## config.mk

```make
export PLATFORM = asap7
export DESIGN_NAME = apb_master_err
export DESIGN_NICKNAME = d
export VERILOG_FILES = /design/src/rtl/apb_defs.sv /design/src/rtl/apb_wait_timer.sv /design/src/rtl/apb_master_err.sv
export SDC_FILE = /design/constraint.sdc
export NUM_CORES = 1
export LEC_CHECK = 0
export BUFFER_PORTS_ARGS = -buffer_cell BUFx2_ASAP7_75t_R
export CAP_MARGIN = 15
export CORE_ASPECT_RATIO = 0.5
export CORE_MARGIN = 2.5
export CORE_UTILIZATION = 50
export CORNER = WC
export CTS_BUF_LIST = BUFx8_ASAP7_75t_R
export DETAILED_ROUTE_END_ITERATION = 10
export HOLD_SLACK_MARGIN = 15.0
export PLACE_DENSITY = 0.83
export REMOVE_ABC_BUFFERS = 1
export SLEW_MARGIN = 20
export SYNTH_ARGS = -nofsm -noshare
export SYNTH_HDL_FRONTEND = slang
export SYNTH_SLANG_ARGS = --single-unit
```

## constraint.sdc

```tcl
# times in ps, capacitances in fF
create_clock -name pclk -period 1210 [get_ports pclk]
set_input_delay 302.5 -clock pclk [delete_from_list [all_inputs] [get_ports pclk]]
set_output_delay 302.5 -clock pclk [all_outputs]
set_load 5 [all_outputs]
```

## src/rtl/apb_defs.sv

```systemverilog
// Shared APB definitions: FSM state encoding and default bus widths,
// common to the requester and the error-reporting slave.
package apb_defs;

    localparam int APB_ADDR_W = 32;
    localparam int APB_DATA_W = 8;

    typedef enum logic [1:0] {
        IDLE   = 2'd0,
        SETUP  = 2'd1,
        ACCESS = 2'd2
    } apb_state_e;

endpackage : apb_defs

```

## src/rtl/apb_wait_timer.sv

```systemverilog
// Saturating wait-state counter for the APB ACCESS phase; flags expiry when
// the count reaches TIMEOUT-1. TIMEOUT = 0 disables expiry entirely.
module apb_wait_timer #(
    parameter int TIMEOUT = 16
) (
    input  logic pclk,
    input  logic presetn,
    input  logic clear,
    input  logic enable,
    output logic expired
);

    localparam int                 CNT_W  = $clog2(TIMEOUT) + 1;
    localparam int                 LAST_I = (TIMEOUT > 0) ? TIMEOUT - 1 : 0;
    localparam logic [CNT_W-1:0]   LAST   = LAST_I[CNT_W-1:0];
    localparam logic [CNT_W-1:0]   CNT_MAX = '1;

    logic [CNT_W-1:0] count;

    // NOTE: sequential state uses non-blocking assignments so every flop
    // samples pre-edge values regardless of process evaluation order.
    always_ff @(posedge pclk or negedge presetn) begin
        if (!presetn) begin
            count <= '0;
        end else if (clear) begin
            count <= '0;
        end else if (enable && (count != CNT_MAX)) begin
            count <= count + 1'b1;
        end
    end

    if (TIMEOUT == 0) begin : g_disabled
        assign expired = 1'b0;
    end else begin : g_enabled
        assign expired = (count == LAST);
    end

endmodule : apb_wait_timer

```

## src/rtl/apb_master_err.sv

```systemverilog
// APB requester: turns single-beat local commands into SETUP/ACCESS transfers,
// with a local address-range check and a wait-state timeout.
module apb_master_err
    import apb_defs::*;
#(
    parameter int ADDR_W     = APB_ADDR_W,
    parameter int DATA_W     = APB_DATA_W,
    parameter int ADDR_LIMIT = 16,
    parameter int TIMEOUT    = 16
) (
    input  logic              pclk,
    input  logic              presetn,
    input  logic              cmd_valid,
    output logic              cmd_ready,
    input  logic              cmd_write,
    input  logic [ADDR_W-1:0] cmd_addr,
    input  logic [DATA_W-1:0] cmd_wdata,
    output logic              rsp_valid,
    output logic [DATA_W-1:0] rsp_rdata,
    output logic              rsp_err,
    output logic              rsp_timeout,
    output logic              psel,
    output logic              penable,
    output logic              pwrite,
    output logic [ADDR_W-1:0] paddr,
    output logic [DATA_W-1:0] pwdata,
    input  logic [DATA_W-1:0] prdata,
    input  logic              pready,
    input  logic              pslverr
);

    localparam logic [ADDR_W-1:0] LIMIT = ADDR_W'(ADDR_LIMIT);

    apb_state_e        state, state_next;
    logic              accept, in_range;
    logic              timer_expired;
    logic              rsp_valid_d, rsp_err_d, rsp_timeout_d;
    logic [DATA_W-1:0] rsp_rdata_d;

    // Holding off a new command while a response is on the bus keeps
    // back-to-back responses separated by at least one idle cycle.
    assign cmd_ready = (state == IDLE) && !rsp_valid;
    assign accept    = cmd_valid && cmd_ready;
    assign in_range  = (cmd_addr < LIMIT);

    apb_wait_timer #(
        .TIMEOUT (TIMEOUT)
    ) u_wait_timer (
        .pclk    (pclk),
        .presetn (presetn),
        .clear   (state == SETUP),
        .enable  ((state == ACCESS) && !pready),
        .expired (timer_expired)
    );

    // NOTE: every signal written here gets a default first, so no path
    // leaves a value unassigned and no latch is inferred.
    always_comb begin
        state_next    = state;
        rsp_valid_d   = 1'b0;
        rsp_err_d     = 1'b0;
        rsp_timeout_d = 1'b0;
        rsp_rdata_d   = '0;
        unique case (state)
            IDLE: begin
                if (accept) begin
                    if (in_range) begin
                        state_next = SETUP;
                    end else begin
                        rsp_valid_d = 1'b1;
                        rsp_err_d   = 1'b1;
                    end
                end
            end
            SETUP: state_next = ACCESS;
            ACCESS: begin
                // pready is checked first so a completion in the expiry cycle wins.
                if (pready) begin
                    state_next  = IDLE;
                    rsp_valid_d = 1'b1;
                    rsp_err_d   = pslverr;
                    if (!pwrite && !pslverr) begin
                        rsp_rdata_d = prdata;
                    end
                end else if (timer_expired) begin
                    state_next    = IDLE;
                    rsp_valid_d   = 1'b1;
                    rsp_err_d     = 1'b1;
                    rsp_timeout_d = 1'b1;
                end
            end
            default: state_next = IDLE;
        endcase
    end

    always_ff @(posedge pclk or negedge presetn) begin
        if (!presetn) begin
            state       <= IDLE;
            psel        <= 1'b0;
            penable     <= 1'b0;
            pwrite      <= 1'b0;
            paddr       <= '0;
            pwdata      <= '0;
            rsp_valid   <= 1'b0;
            rsp_err     <= 1'b0;
            rsp_timeout <= 1'b0;
            rsp_rdata   <= '0;
        end else begin
            state       <= state_next;
            psel        <= (state_next != IDLE);
            penable     <= (state_next == ACCESS);
            if (accept && in_range) begin
                pwrite <= cmd_write;
                paddr  <= cmd_addr;
                pwdata <= cmd_wdata;
            end
            rsp_valid   <= rsp_valid_d;
            rsp_err     <= rsp_err_d;
            rsp_timeout <= rsp_timeout_d;
            rsp_rdata   <= rsp_rdata_d;
        end
    end

endmodule : apb_master_err

```

==> results of run 1 <==
==> critical path: stages <==
cell    delay, ps
BUFx2          24
OR4x1          68
INVx1          21
AND5x2         96
BUFx2         138
NOR2x1         47
==> through the flow <==
stage / utilization (%) / hold slack [ps] / setup WS (ps) / std cells
detailed placement: 69.9 / 87.6 / 490 / 444
CTS: 73.1 / 88.4 / 569 / 459
global route: 73.2 / 90.2 / 549 / 459
global placement: 69.9 / 88.0 / 499 / 444
finish: 73.2 / 88.2 / 566 / 459
floorplan: - / 84.2 / 539 / 293
==> layout make-up <==
class	instances	share of cell area (%)
Inverter	64	5.56
Clock buffer	11	3.80
Timing Repair Buffer	109	15.8
Sequential cell	60	44.9
Clock inverter	4	0.576
Multi-Input combinational cell	109	21.8
Tap cell	42	2.42
Tie cell	60	5.18
==> power by group through the flow <==
stage / clock [mW] / combinational, mW / sequential (mW)
3_5_place_dp: 0 / 0.00576 / 0.0343
4_1_cts: 0.0421 / 0.00578 / 0.0336
2_1_floorplan: 0 / 0.00216 / 0.0343
3_3_place_gp: 0 / 0.00569 / 0.0343
6_report: 0.0415 / 0.00584 / 0.0336
5_1_grt: 0.0437 / 0.00622 / 0.0336
==> metal layers <==
metal  share of wire [%]  vias up  GRT usage, %
M2                    28     1386          9.79
M3                    46      229          11.1
M5                    13        0          4.96
M7                     0        -             0
M1                     -     1048             -
M6                     0        0             0
M4                    13       92          3.41
==> layout by cell type (no fill, tap or decap), types with 2 or more instances in the layout <==
master,count
AO21x1,3
OR4x1,8
INVx3,2
AND2x2,10
BUFx8,11
OR5x2,4
BUFx2,108
OR2x2,4
NAND2x1,2
INVx1,63
AOI21x1,2
DFFASRHQNx1,60
OA22x2,2
AND4x1,2
INVx2,2
TIEHIx1,60
OR3x1,4
NOR2x1,34
OAI22x1,2
OA21x2,14
OR5x1,11
==> cell usage after synthesis <==
cell	count
AND2x2	10
AND3x1	1
AND4x1	2
AND5x1	1
AND5x2	1
AO21x1	3
AO32x1	1
AOI21x1	2
BUFx2	6
BUFx3	4
BUFx6f	1
DFFASRHQNx1	60
INVx1	63
INVx2	1
NAND2x1	2
NOR2x1	34
OA211x2	1
OA21x2	14
OA22x2	2
OAI21x1	1
OAI22x1	2
OR2x2	4
OR3x1	4
OR4x1	8
OR4x2	1
OR5x1	11
OR5x2	4
TIEHIx1	1
==> registers in the layout, summed over array words and instances (netlist names), 5 cells and up <==
| signal | cells |
|---|---|
| paddr | 32 |
| pwdata | 8 |
| rsp_rdata | 8 |
| u_wait_timer.count | 5 |
==> cells by family (layout without fill, tap and decap cells) <==
group | Yosys count | in the layout | share of synthesized area (%)
AND/OR/NAND/NOR | 83 | 83 | 21.7
buffers and inverters | 75 | 188 | 9.98
flip-flops | 60 | 60 | 60.6
AO/OA/AOI/OAI | 26 | 26 | 7.61
other | 1 | 60 | 0.116
==> worst paths after layout <==
| check | to | slack [ps] | depth (start not counted) |
|---|---|---|---|
| max | paddr[6] | 566 | 6 |
| min | paddr[22] | 88 | 1 |
| max reg2reg | paddr[6] | 695 | 5 |
| min reg2reg | paddr[22] | 88 | 1 |
| max in group asynchronous | pwdata[7] | 881 | 1 |
| min in group asynchronous | paddr[19] | 271 | 1 |
==> impl_results.md, run 1 <==
- Ant. Diodes: 0
- Area contributors post-synth: DFFASRHQNx1 61%, NOR2x1 7.9%, INVx1 7.3%, OA21x2 3.8%, OR5x1 3.4%
- Distinct cells, synth: 28
- Setup TNS: 0 ps
- Sequential power share: 41.5%
- Avg WL per Cell: 2.00 µm
- Routed wl M4: 118 µm
- Ports: 109
- Sequential share of the synthesized area: 60.6%
- Multi-input gate area: 11.0 µm²
- DR vias: 2755
- Slew @ Worst Pin: 228 ps
- Crit path max fanout: 28
- Area after DPL: 48.4 µm²
- Switching pwr: 0.0198 mW
- Starting DRC count in detailed routing: 125
- Hold_sp: paddr[22]
- ANT nets after route: 0
- Core ar.: 69.2 µm²
- WL M2: 253 µm
- Post-DP HPWL: 752 µm
- Drt drc: 0
- Post-synth top area cell: DFFASRHQNx1
- Clock transition at path regs: 20 ps
- Drt pass-1 iters: 4
- Sw Share: 24.4%
- Fin crit share: 53.2%
- FF-to-FF Start: state[0]
- Register Area: 22.7 µm²
- Largest net degree at the start of global routing: 61
- M3 Wirelength: 421 µm
- Final wirelength: 917 µm
- Number of fill cells in the layout: 347
- Max-Cap Viols: 0
- Post-CTS Repair Setup Buffers: 0
- Chip Height: 11.1 µm
- Max H-tree Level: 3
- Post-cts resize count: 0
- CTS Hold Bufs: 0
- Total grt overflow: 0
- Clk root buf: BUFx8
- Final Skew: 3.63 ps
- Max-slew violations: 0
- Nets: 467
- RSZ-0062 raised after global routing: false
- Cell leakage power: 547 nW
- Layout cell share with drive strength beyond 1: 38.8%
- I/O Buffers: 108
- # clock sinks: 60
- Final Critical Period: 644 ps
- Final setup fails: 0
- Crit. End Element: register
- Clock Power Share: 51.3%
- Cell Pwr Density: 1600 mW/mm²
- Worst setup SP type: primary input
- Num rows: 21
- First-pass GRT wire length: 1410 µm
- Fmax: 1550 MHz
- Pint: 0.0606 mW
- CTS buffer count: 9
- Area share of the largest cell type after synthesis: 60.6%
- GRT Overall Usage: 5.87%
- Slew Limit Headroom: 28.9%
- RePlAce Congestion: 0.548
- Vias in the first global route: 2709
- Fin. Hold Viols: 0
- Min-delay worst type: register to register
- Total Power: 0.0809 mW
- Power share of the combinational group: 7.2%
- Clk Latency, worst-skew pair: 74 ps
- CP Launch Point: cmd_addr[10]
- TritonCTS clock tree: built
- Yosys reg bits: 60
- Req. time, crit path: 1269 ps
- Status: complete, no violations
- Area growth syn-to-layout: 34.8%
- Syn. warnings: 1
- Finished layout cell area: 50.6 µm²
- CTS max path bufs: 2
- Vias per cell: 6.00
- Post-Syn Area per Cell: 0.153 µm²
- Crit path DAT: 704 ps
- Post-Syn Instances: 245
- Post-Syn Area: 37.6 µm²
- Setup CP Type: primary input to register
- Die X: 17.3 µm
- DIE AREA: 192 µm²
- Starting Density: 54.3%
- Worst VDD drop: 0.000827 V
Note: power is estimated with default switching activity, not from simulation.
==> run 2: changes to the inputs <==
==> constraint.sdc (replaced) <==
# times in ps, capacitances in fF
create_clock -name pclk -period 662 [get_ports pclk]
set_input_delay 165.5 -clock pclk [delete_from_list [all_inputs] [get_ports pclk]]
set_output_delay 165.5 -clock pclk [all_outputs]
set_load 5 [all_outputs]
==> impl_results.md, run 2 (synthesized netlist as in run 1, its figures left out) <==
- Area growth syn-to-layout: 34.5%
- Ant. Diodes: 0
- Slew @ Worst Pin: 214 ps
- Final wirelength: 908 µm
- Max reg flops: 32
- Num rows: 21
- Worst VDD drop: 0.00138 V
- Total grt overflow: 0
- Final setup fails: 0
- Drt pass-1 iters: 4
- Core ar.: 69.2 µm²
- Drt drc: 0
- Req. time, crit path: 726 ps
- Max-Cap Viols: 0
- RePlAce Congestion: 0.535
- M4 usage: 3.89%
- Cell Pwr Density: 2840 mW/mm²
- Largest net degree at the start of global routing: 61
- Max H-tree Level: 3
- Final Skew: 3.64 ps
- GRT Overall Usage: 5.80%
- M3 Use GR: 11.6%
- Crit path max fanout: 22
- ANT nets after route: 0
- CTS max path bufs: 2
- Cell leakage power: 545 nW
- Layout cell share with drive strength beyond 1: 38.8%
- Fin crit share: 73.7%
- Register Area: 22.7 µm²
- I/O Buffers: 108
- Multi-input gate area: 11.0 µm²
- First-pass GRT wire length: 1390 µm
- Chip Height: 11.1 µm
- DR vias: 2751
- Clock transition at path regs: 22 ps
- Fmax: 2050 MHz
- Commonest non-fill, non-tap cell in the layout: BUFx2
- Clk Latency, worst-skew pair: 74 ps
- RSZ-0062 raised after global routing: false
- Post-DP HPWL: 754 µm
- Ports: 109
- Number of fill cells in the layout: 363
- Die X: 17.3 µm
- Top Registers: paddr (32), pwdata (8), rsp_rdata (8)
- Fin. Hold Viols: 0
- Status: complete, no violations
- Post-CTS Repair Setup Buffers: 0
- Avg WL per Cell: 1.97 µm
- Crit. End Element: register
- Setup TNS: 0 ps
- Max-slew violations: 0
- DIE AREA: 192 µm²
- # clock sinks: 60
- Cells after DPL: 444
- Worst setup SP type: register
- Final Critical Period: 488 ps
- Most frequent cells in the layout: 107 x BUFx2, 64 x INVx1, 60 x DFFASRHQNx1, 60 x TIEHIx1, 34 x NOR2x1
- Nets: 467
- Vias in the first global route: 2722
- Final Worst Setup Slack: 174 ps
- Post-route insts no fill: 460
- Slew Limit Headroom: 33.2%
- Vias per cell: 5.98
- Min-delay worst type: register to register
- Crit path DAT: 552 ps
- TritonCTS clock tree: built
- Setup WS pre-CTS: 108 ps
- CTS buffer count: 9
- Post-cts resize count: 0
- Final cell utilization of the core: 73.0%
- Setup CP Type: register to register
- Starting Density: 54.3%
- GRT busiest layer: M3
- Starting DRC count in detailed routing: 113
- Largest Register: paddr
- CTS Hold Bufs: 0
- Clk root buf: BUFx8
- M2 usage: 8.98%
## run 2: changes by cell type in the layout (fill, tap and decap cells not counted), sizes merged
cell / delta
BUF: -2
INV: +3
## run 2: final cells by class
type                       count  area share (%)
sequential                    60            45.0
multi-input combinational    109            21.8
timing repair buffer         109            15.8
inverter                      64            5.57
tie                           60            5.19
clock buffer                   9            3.12
tap                           42            2.42
clock inverter                 7            1.04
## run 2: report_power, final
| part | leakage [nW] | internal (mW) | switching, mW |
|---|---|---|---|
| logic | 356 | 0.00408 | 0.00590 |
| clock network | 37.5 | 0.0394 | 0.0325 |
| registers | 152 | 0.0610 | 0.0000892 |
## run 2: critical path: stages, from the launching register on
cell and delay (ps):
DFFASRHQNx1 116, AND3x1 61, AND2x2 39, AND5x2 114, BUFx3 101, NOR2x1 35
## run 2: worst paths after layout
| check | endpoint | slack, ps | cells after the start | start |
|---|---|---|---|---|
| hold / removal | paddr[10] | 89 | 1 | paddr[10] |
| setup reg to reg | paddr[30] | 174 | 5 | state[0] |
| hold reg to reg | paddr[10] | 89 | 1 | paddr[10] |
| min in group asynchronous | paddr[14] | 130 | 1 | presetn |
| max in group asynchronous | u_wait_timer.count[3] | 473 | 1 | presetn |
| setup / recovery | paddr[30] | 174 | 5 | state[0] |
## run 2: layer usage
layer	routed length [µm]	vias up	part of all wire (%)
M1	-	1049	-
M2	251	1407	28
M3	426	209	47
M4	117	86	13
M5	112	0	12
M6	0	0	0
M7	0	-	0
## run 2: per-stage QoR
step | total power [mW] | hold WS (ps) | instance area, µm²
5_1_grt | 0.148 | 89.9 | 50.5
3_5_place_dp | 0.0729 | 87.5 | 48.4
3_3_place_gp | 0.0727 | 88.0 | 48.4
6_report | 0.143 | 88.6 | 50.5
2_1_floorplan | 0.0664 | 84.2 | 39.2
4_1_cts | 0.144 | 89.0 | 50.5
==> run 3: changes to the inputs <==
--- a/config.mk
+++ b/config.mk
@@ -5,6 +5,7 @@
 export SDC_FILE = /design/constraint.sdc
 export NUM_CORES = 1
 export LEC_CHECK = 0
+export ABC_AREA = 1
 export BUFFER_PORTS_ARGS = -buffer_cell BUFx2_ASAP7_75t_R
 export CAP_MARGIN = 15
 export CORE_ASPECT_RATIO = 0.5
@@ -14,7 +15,7 @@
 export CTS_BUF_LIST = BUFx8_ASAP7_75t_R
 export DETAILED_ROUTE_END_ITERATION = 10
 export HOLD_SLACK_MARGIN = 15.0
-export PLACE_DENSITY = 0.83
+export PLACE_DENSITY = 0.81
 export REMOVE_ABC_BUFFERS = 1
 export SLEW_MARGIN = 20
 export SYNTH_ARGS = -nofsm -noshare
==> constraint.sdc (replaced) <==
# times in ps, capacitances in fF
create_clock -name pclk -period 507 [get_ports pclk]
set_input_delay 126.75 -clock pclk [delete_from_list [all_inputs] [get_ports pclk]]
set_output_delay 126.75 -clock pclk [all_outputs]
set_load 5 [all_outputs]
==> impl_results.md, run 3 <==
- # clock sinks: 60
- Post-synth top area cell: DFFASRHQNx1
- Compound-Gate Fraction of Synth Area: 6.11%
- Final setup fails: 0
- Crit. End Element: output port
- GRT busiest layer: M3
- CTS max path bufs: 2
- Max-Cap Viols: 0
- RSZ-0062 raised after global routing: false
- Starting DRC count in detailed routing: 33
- Simple-Gate Fraction of Synth Area: 31.2%
- Area contributors post-synth: DFFASRHQNx1 52%, AND2x4 9.6%, INVx1 6.3%, NAND2x2 5.3%, OAI21x1 4.8%
- Post-cts resize count: 0
- Fin. Hold Viols: 0
- Crit path DAT: 310 ps
- Chip Height: 11.6 µm
- Final Skew: 3.13 ps
- Post-synthesis xor/xnor area fraction: 0.727%
- Largest net degree at the start of global routing: 39
- Final Worst Setup Slack: 70.3 ps
- Adder-Cell Fraction of Synth Area: 0%
- Largest Register: paddr
- Vias per cell: 5.64
- Distinct cells, synth: 25
- TritonCTS clock tree: built
- Setup CP Type: register to output port
- Crit path max fanout: 4
- Vias in the first global route: 2718
- Core ar.: 82.2 µm²
- Area share of the largest cell type after synthesis: 51.5%
- Commonest non-fill, non-tap cell in the layout: BUFx2
- Area growth syn-to-layout: 28.8%
- Post-DP HPWL: 772 µm
- Most frequent cells in the layout: 107 x BUFx2, 65 x INVx1, 60 x DFFASRHQNx1, 60 x TIEHIx1, 29 x AND2x4
- Post-Syn Instances: 275
- RePlAce Congestion: 0.540
- DIE AREA: 213 µm²
- Final Critical Period: 437 ps
- Clk root buf: BUFx8
- Cell Pwr Density: 3100 mW/mm²
- Drt drc: 0
- Fraction of registers with async set/reset: 100%
- M3 Use GR: 9.83%
- Drt pass-1 iters: 2
- Clock transition at path regs: 20 ps
- Worst setup SP type: register
- Slew Limit Headroom: 61.9%
- Avg WL per Cell: 1.86 µm
- DR vias: 2804
- Worst VDD drop: 0.00194 V
- Post-Syn Area: 44.1 µm²
- ANT nets after route: 0
- M2 usage: 8.55%
- Setup WS pre-CTS: 75.8 ps
- I/O Buffers: 108
- Final wirelength: 922 µm
- Post-Syn Area per Cell: 0.160 µm²
- M4 usage: 4.47%
- Syn. warnings: 1
- Main flop type after synthesis: DFFASRHQNx1
- Status: complete, no violations
- Slew @ Worst Pin: 122 ps
- Ant. Diodes: 0
- CTS buffer count: 9
- Total grt overflow: 0
- Most common cell in the netlist: INVx1
- Multi-input gate area: 16.8 µm²
- Largest family of logic cells by synthesized area: simple AND/OR/NAND/NOR gates
- CP max stage cell: DFFASRHQNx1
- Die X: 18.3 µm
- Num rows: 23
- Post-CTS Repair Setup Buffers: 0
- Req. time, crit path: 380 ps
- Max reg flops: 32
- Total Power: 0.176 mW
- Clk Latency, worst-skew pair: 72 ps
- Register Area: 22.7 µm²
- Fin crit share: 86.1%
- Starting Density: 53.7%
- Layout cell share with drive strength beyond 1: 39.9%
- Number of fill cells in the layout: 449
- GRT Overall Usage: 5.30%
- Max H-tree Level: 3
- CTS Hold Bufs: 0
- Max-slew violations: 0
- Cell leakage power: 683 nW
- Yosys reg bits: 60
- First-pass GRT wire length: 1420 µm
- Critical path's largest stage delay: 126 ps
- Top Registers: paddr (32), pwdata (8), rsp_rdata (8)
- Setup TNS: 0 ps
- Nets: 502
- Ports: 109
- CP Cell Sequence: AND3x4 -> BUFx2
- Commonest cells post-synth: 64 x INVx1, 60 x DFFASRHQNx1, 29 x AND2x4
- Min-delay worst type: primary input to asynchronous set/reset pin
- Fmax: 2290 MHz
- Sequential share of the synthesized area: 51.5%
==> run 3: path summary, 6_finish.rpt <==
path	startpoint	endpoint	slack [ps]	cells past startpoint
worst max-delay path	penable	cmd_ready	70	2
worst min-delay path	presetn	paddr[1]	61	1
worst max register to register	penable	paddr[29]	73	5
worst min register to register	u_wait_timer.count[2]	u_wait_timer.count[2]	88	1
max in group asynchronous	presetn	paddr[8]	307	2
min in group pclk	prdata[3]	rsp_rdata[3]	77	2
==> run 3: cell families (layout without fill, tap and decap cells) <==
| family | Yosys count | count (layout) |
|---|---|---|
| and+or+nand+nor | 113 | 113 |
| buffers and inverters | 75 | 192 |
| DFF | 60 | 60 |
| AOI/OAI and AO/OA | 24 | 24 |
| xor gates and xnor gates | 2 | 2 |
| other | 1 | 60 |
==> run 3: final cells by class <==
class	count	share of cell area (%)
clock buffer	11	3.39
inverter	67	5.31
sequential	60	40.0
tie	60	4.62
tap	46	2.36
clock inverter	3	0.308
multi-input combinational	139	29.5
timing repair buffer	111	14.5
==> run 3: metrics by stage <==
step                instances  utilization [%]  instance area [µm²]  hold WS (ps)
finish                    497             69.2                 56.8          61.4
global route              497             69.2                 56.8          59.6
CTS                       497             69.2                 56.8          62.0
detailed placement        483             66.6                 54.7          88.0
global placement          483             66.6                 54.7          87.6
floorplan                 326                -                 45.2          83.6
==> run 3: metal layers <==
metal  wire (µm)  up-vias
M3           410      187
M4           139       82
M2           273     1445
M1             -     1088
M7             0        -
M5            99        2
M6             0        0
==> run 3: critical path, delay by kind of cell, from the launching register on <==
kind	cells	cell delay (ps)
simple gates	1	67
buf+inv	1	43
flops	1	126
==> run 3: power by group <==
part / total, mW / internal [mW] / switching (mW) / leakage, nW
Clock: 0.0960 / 0.0585 / 0.0374 / 38.4
Combinational: 0.0178 / 0.00613 / 0.0111 / 531
Sequential: 0.0627 / 0.0624 / 0.000126 / 113
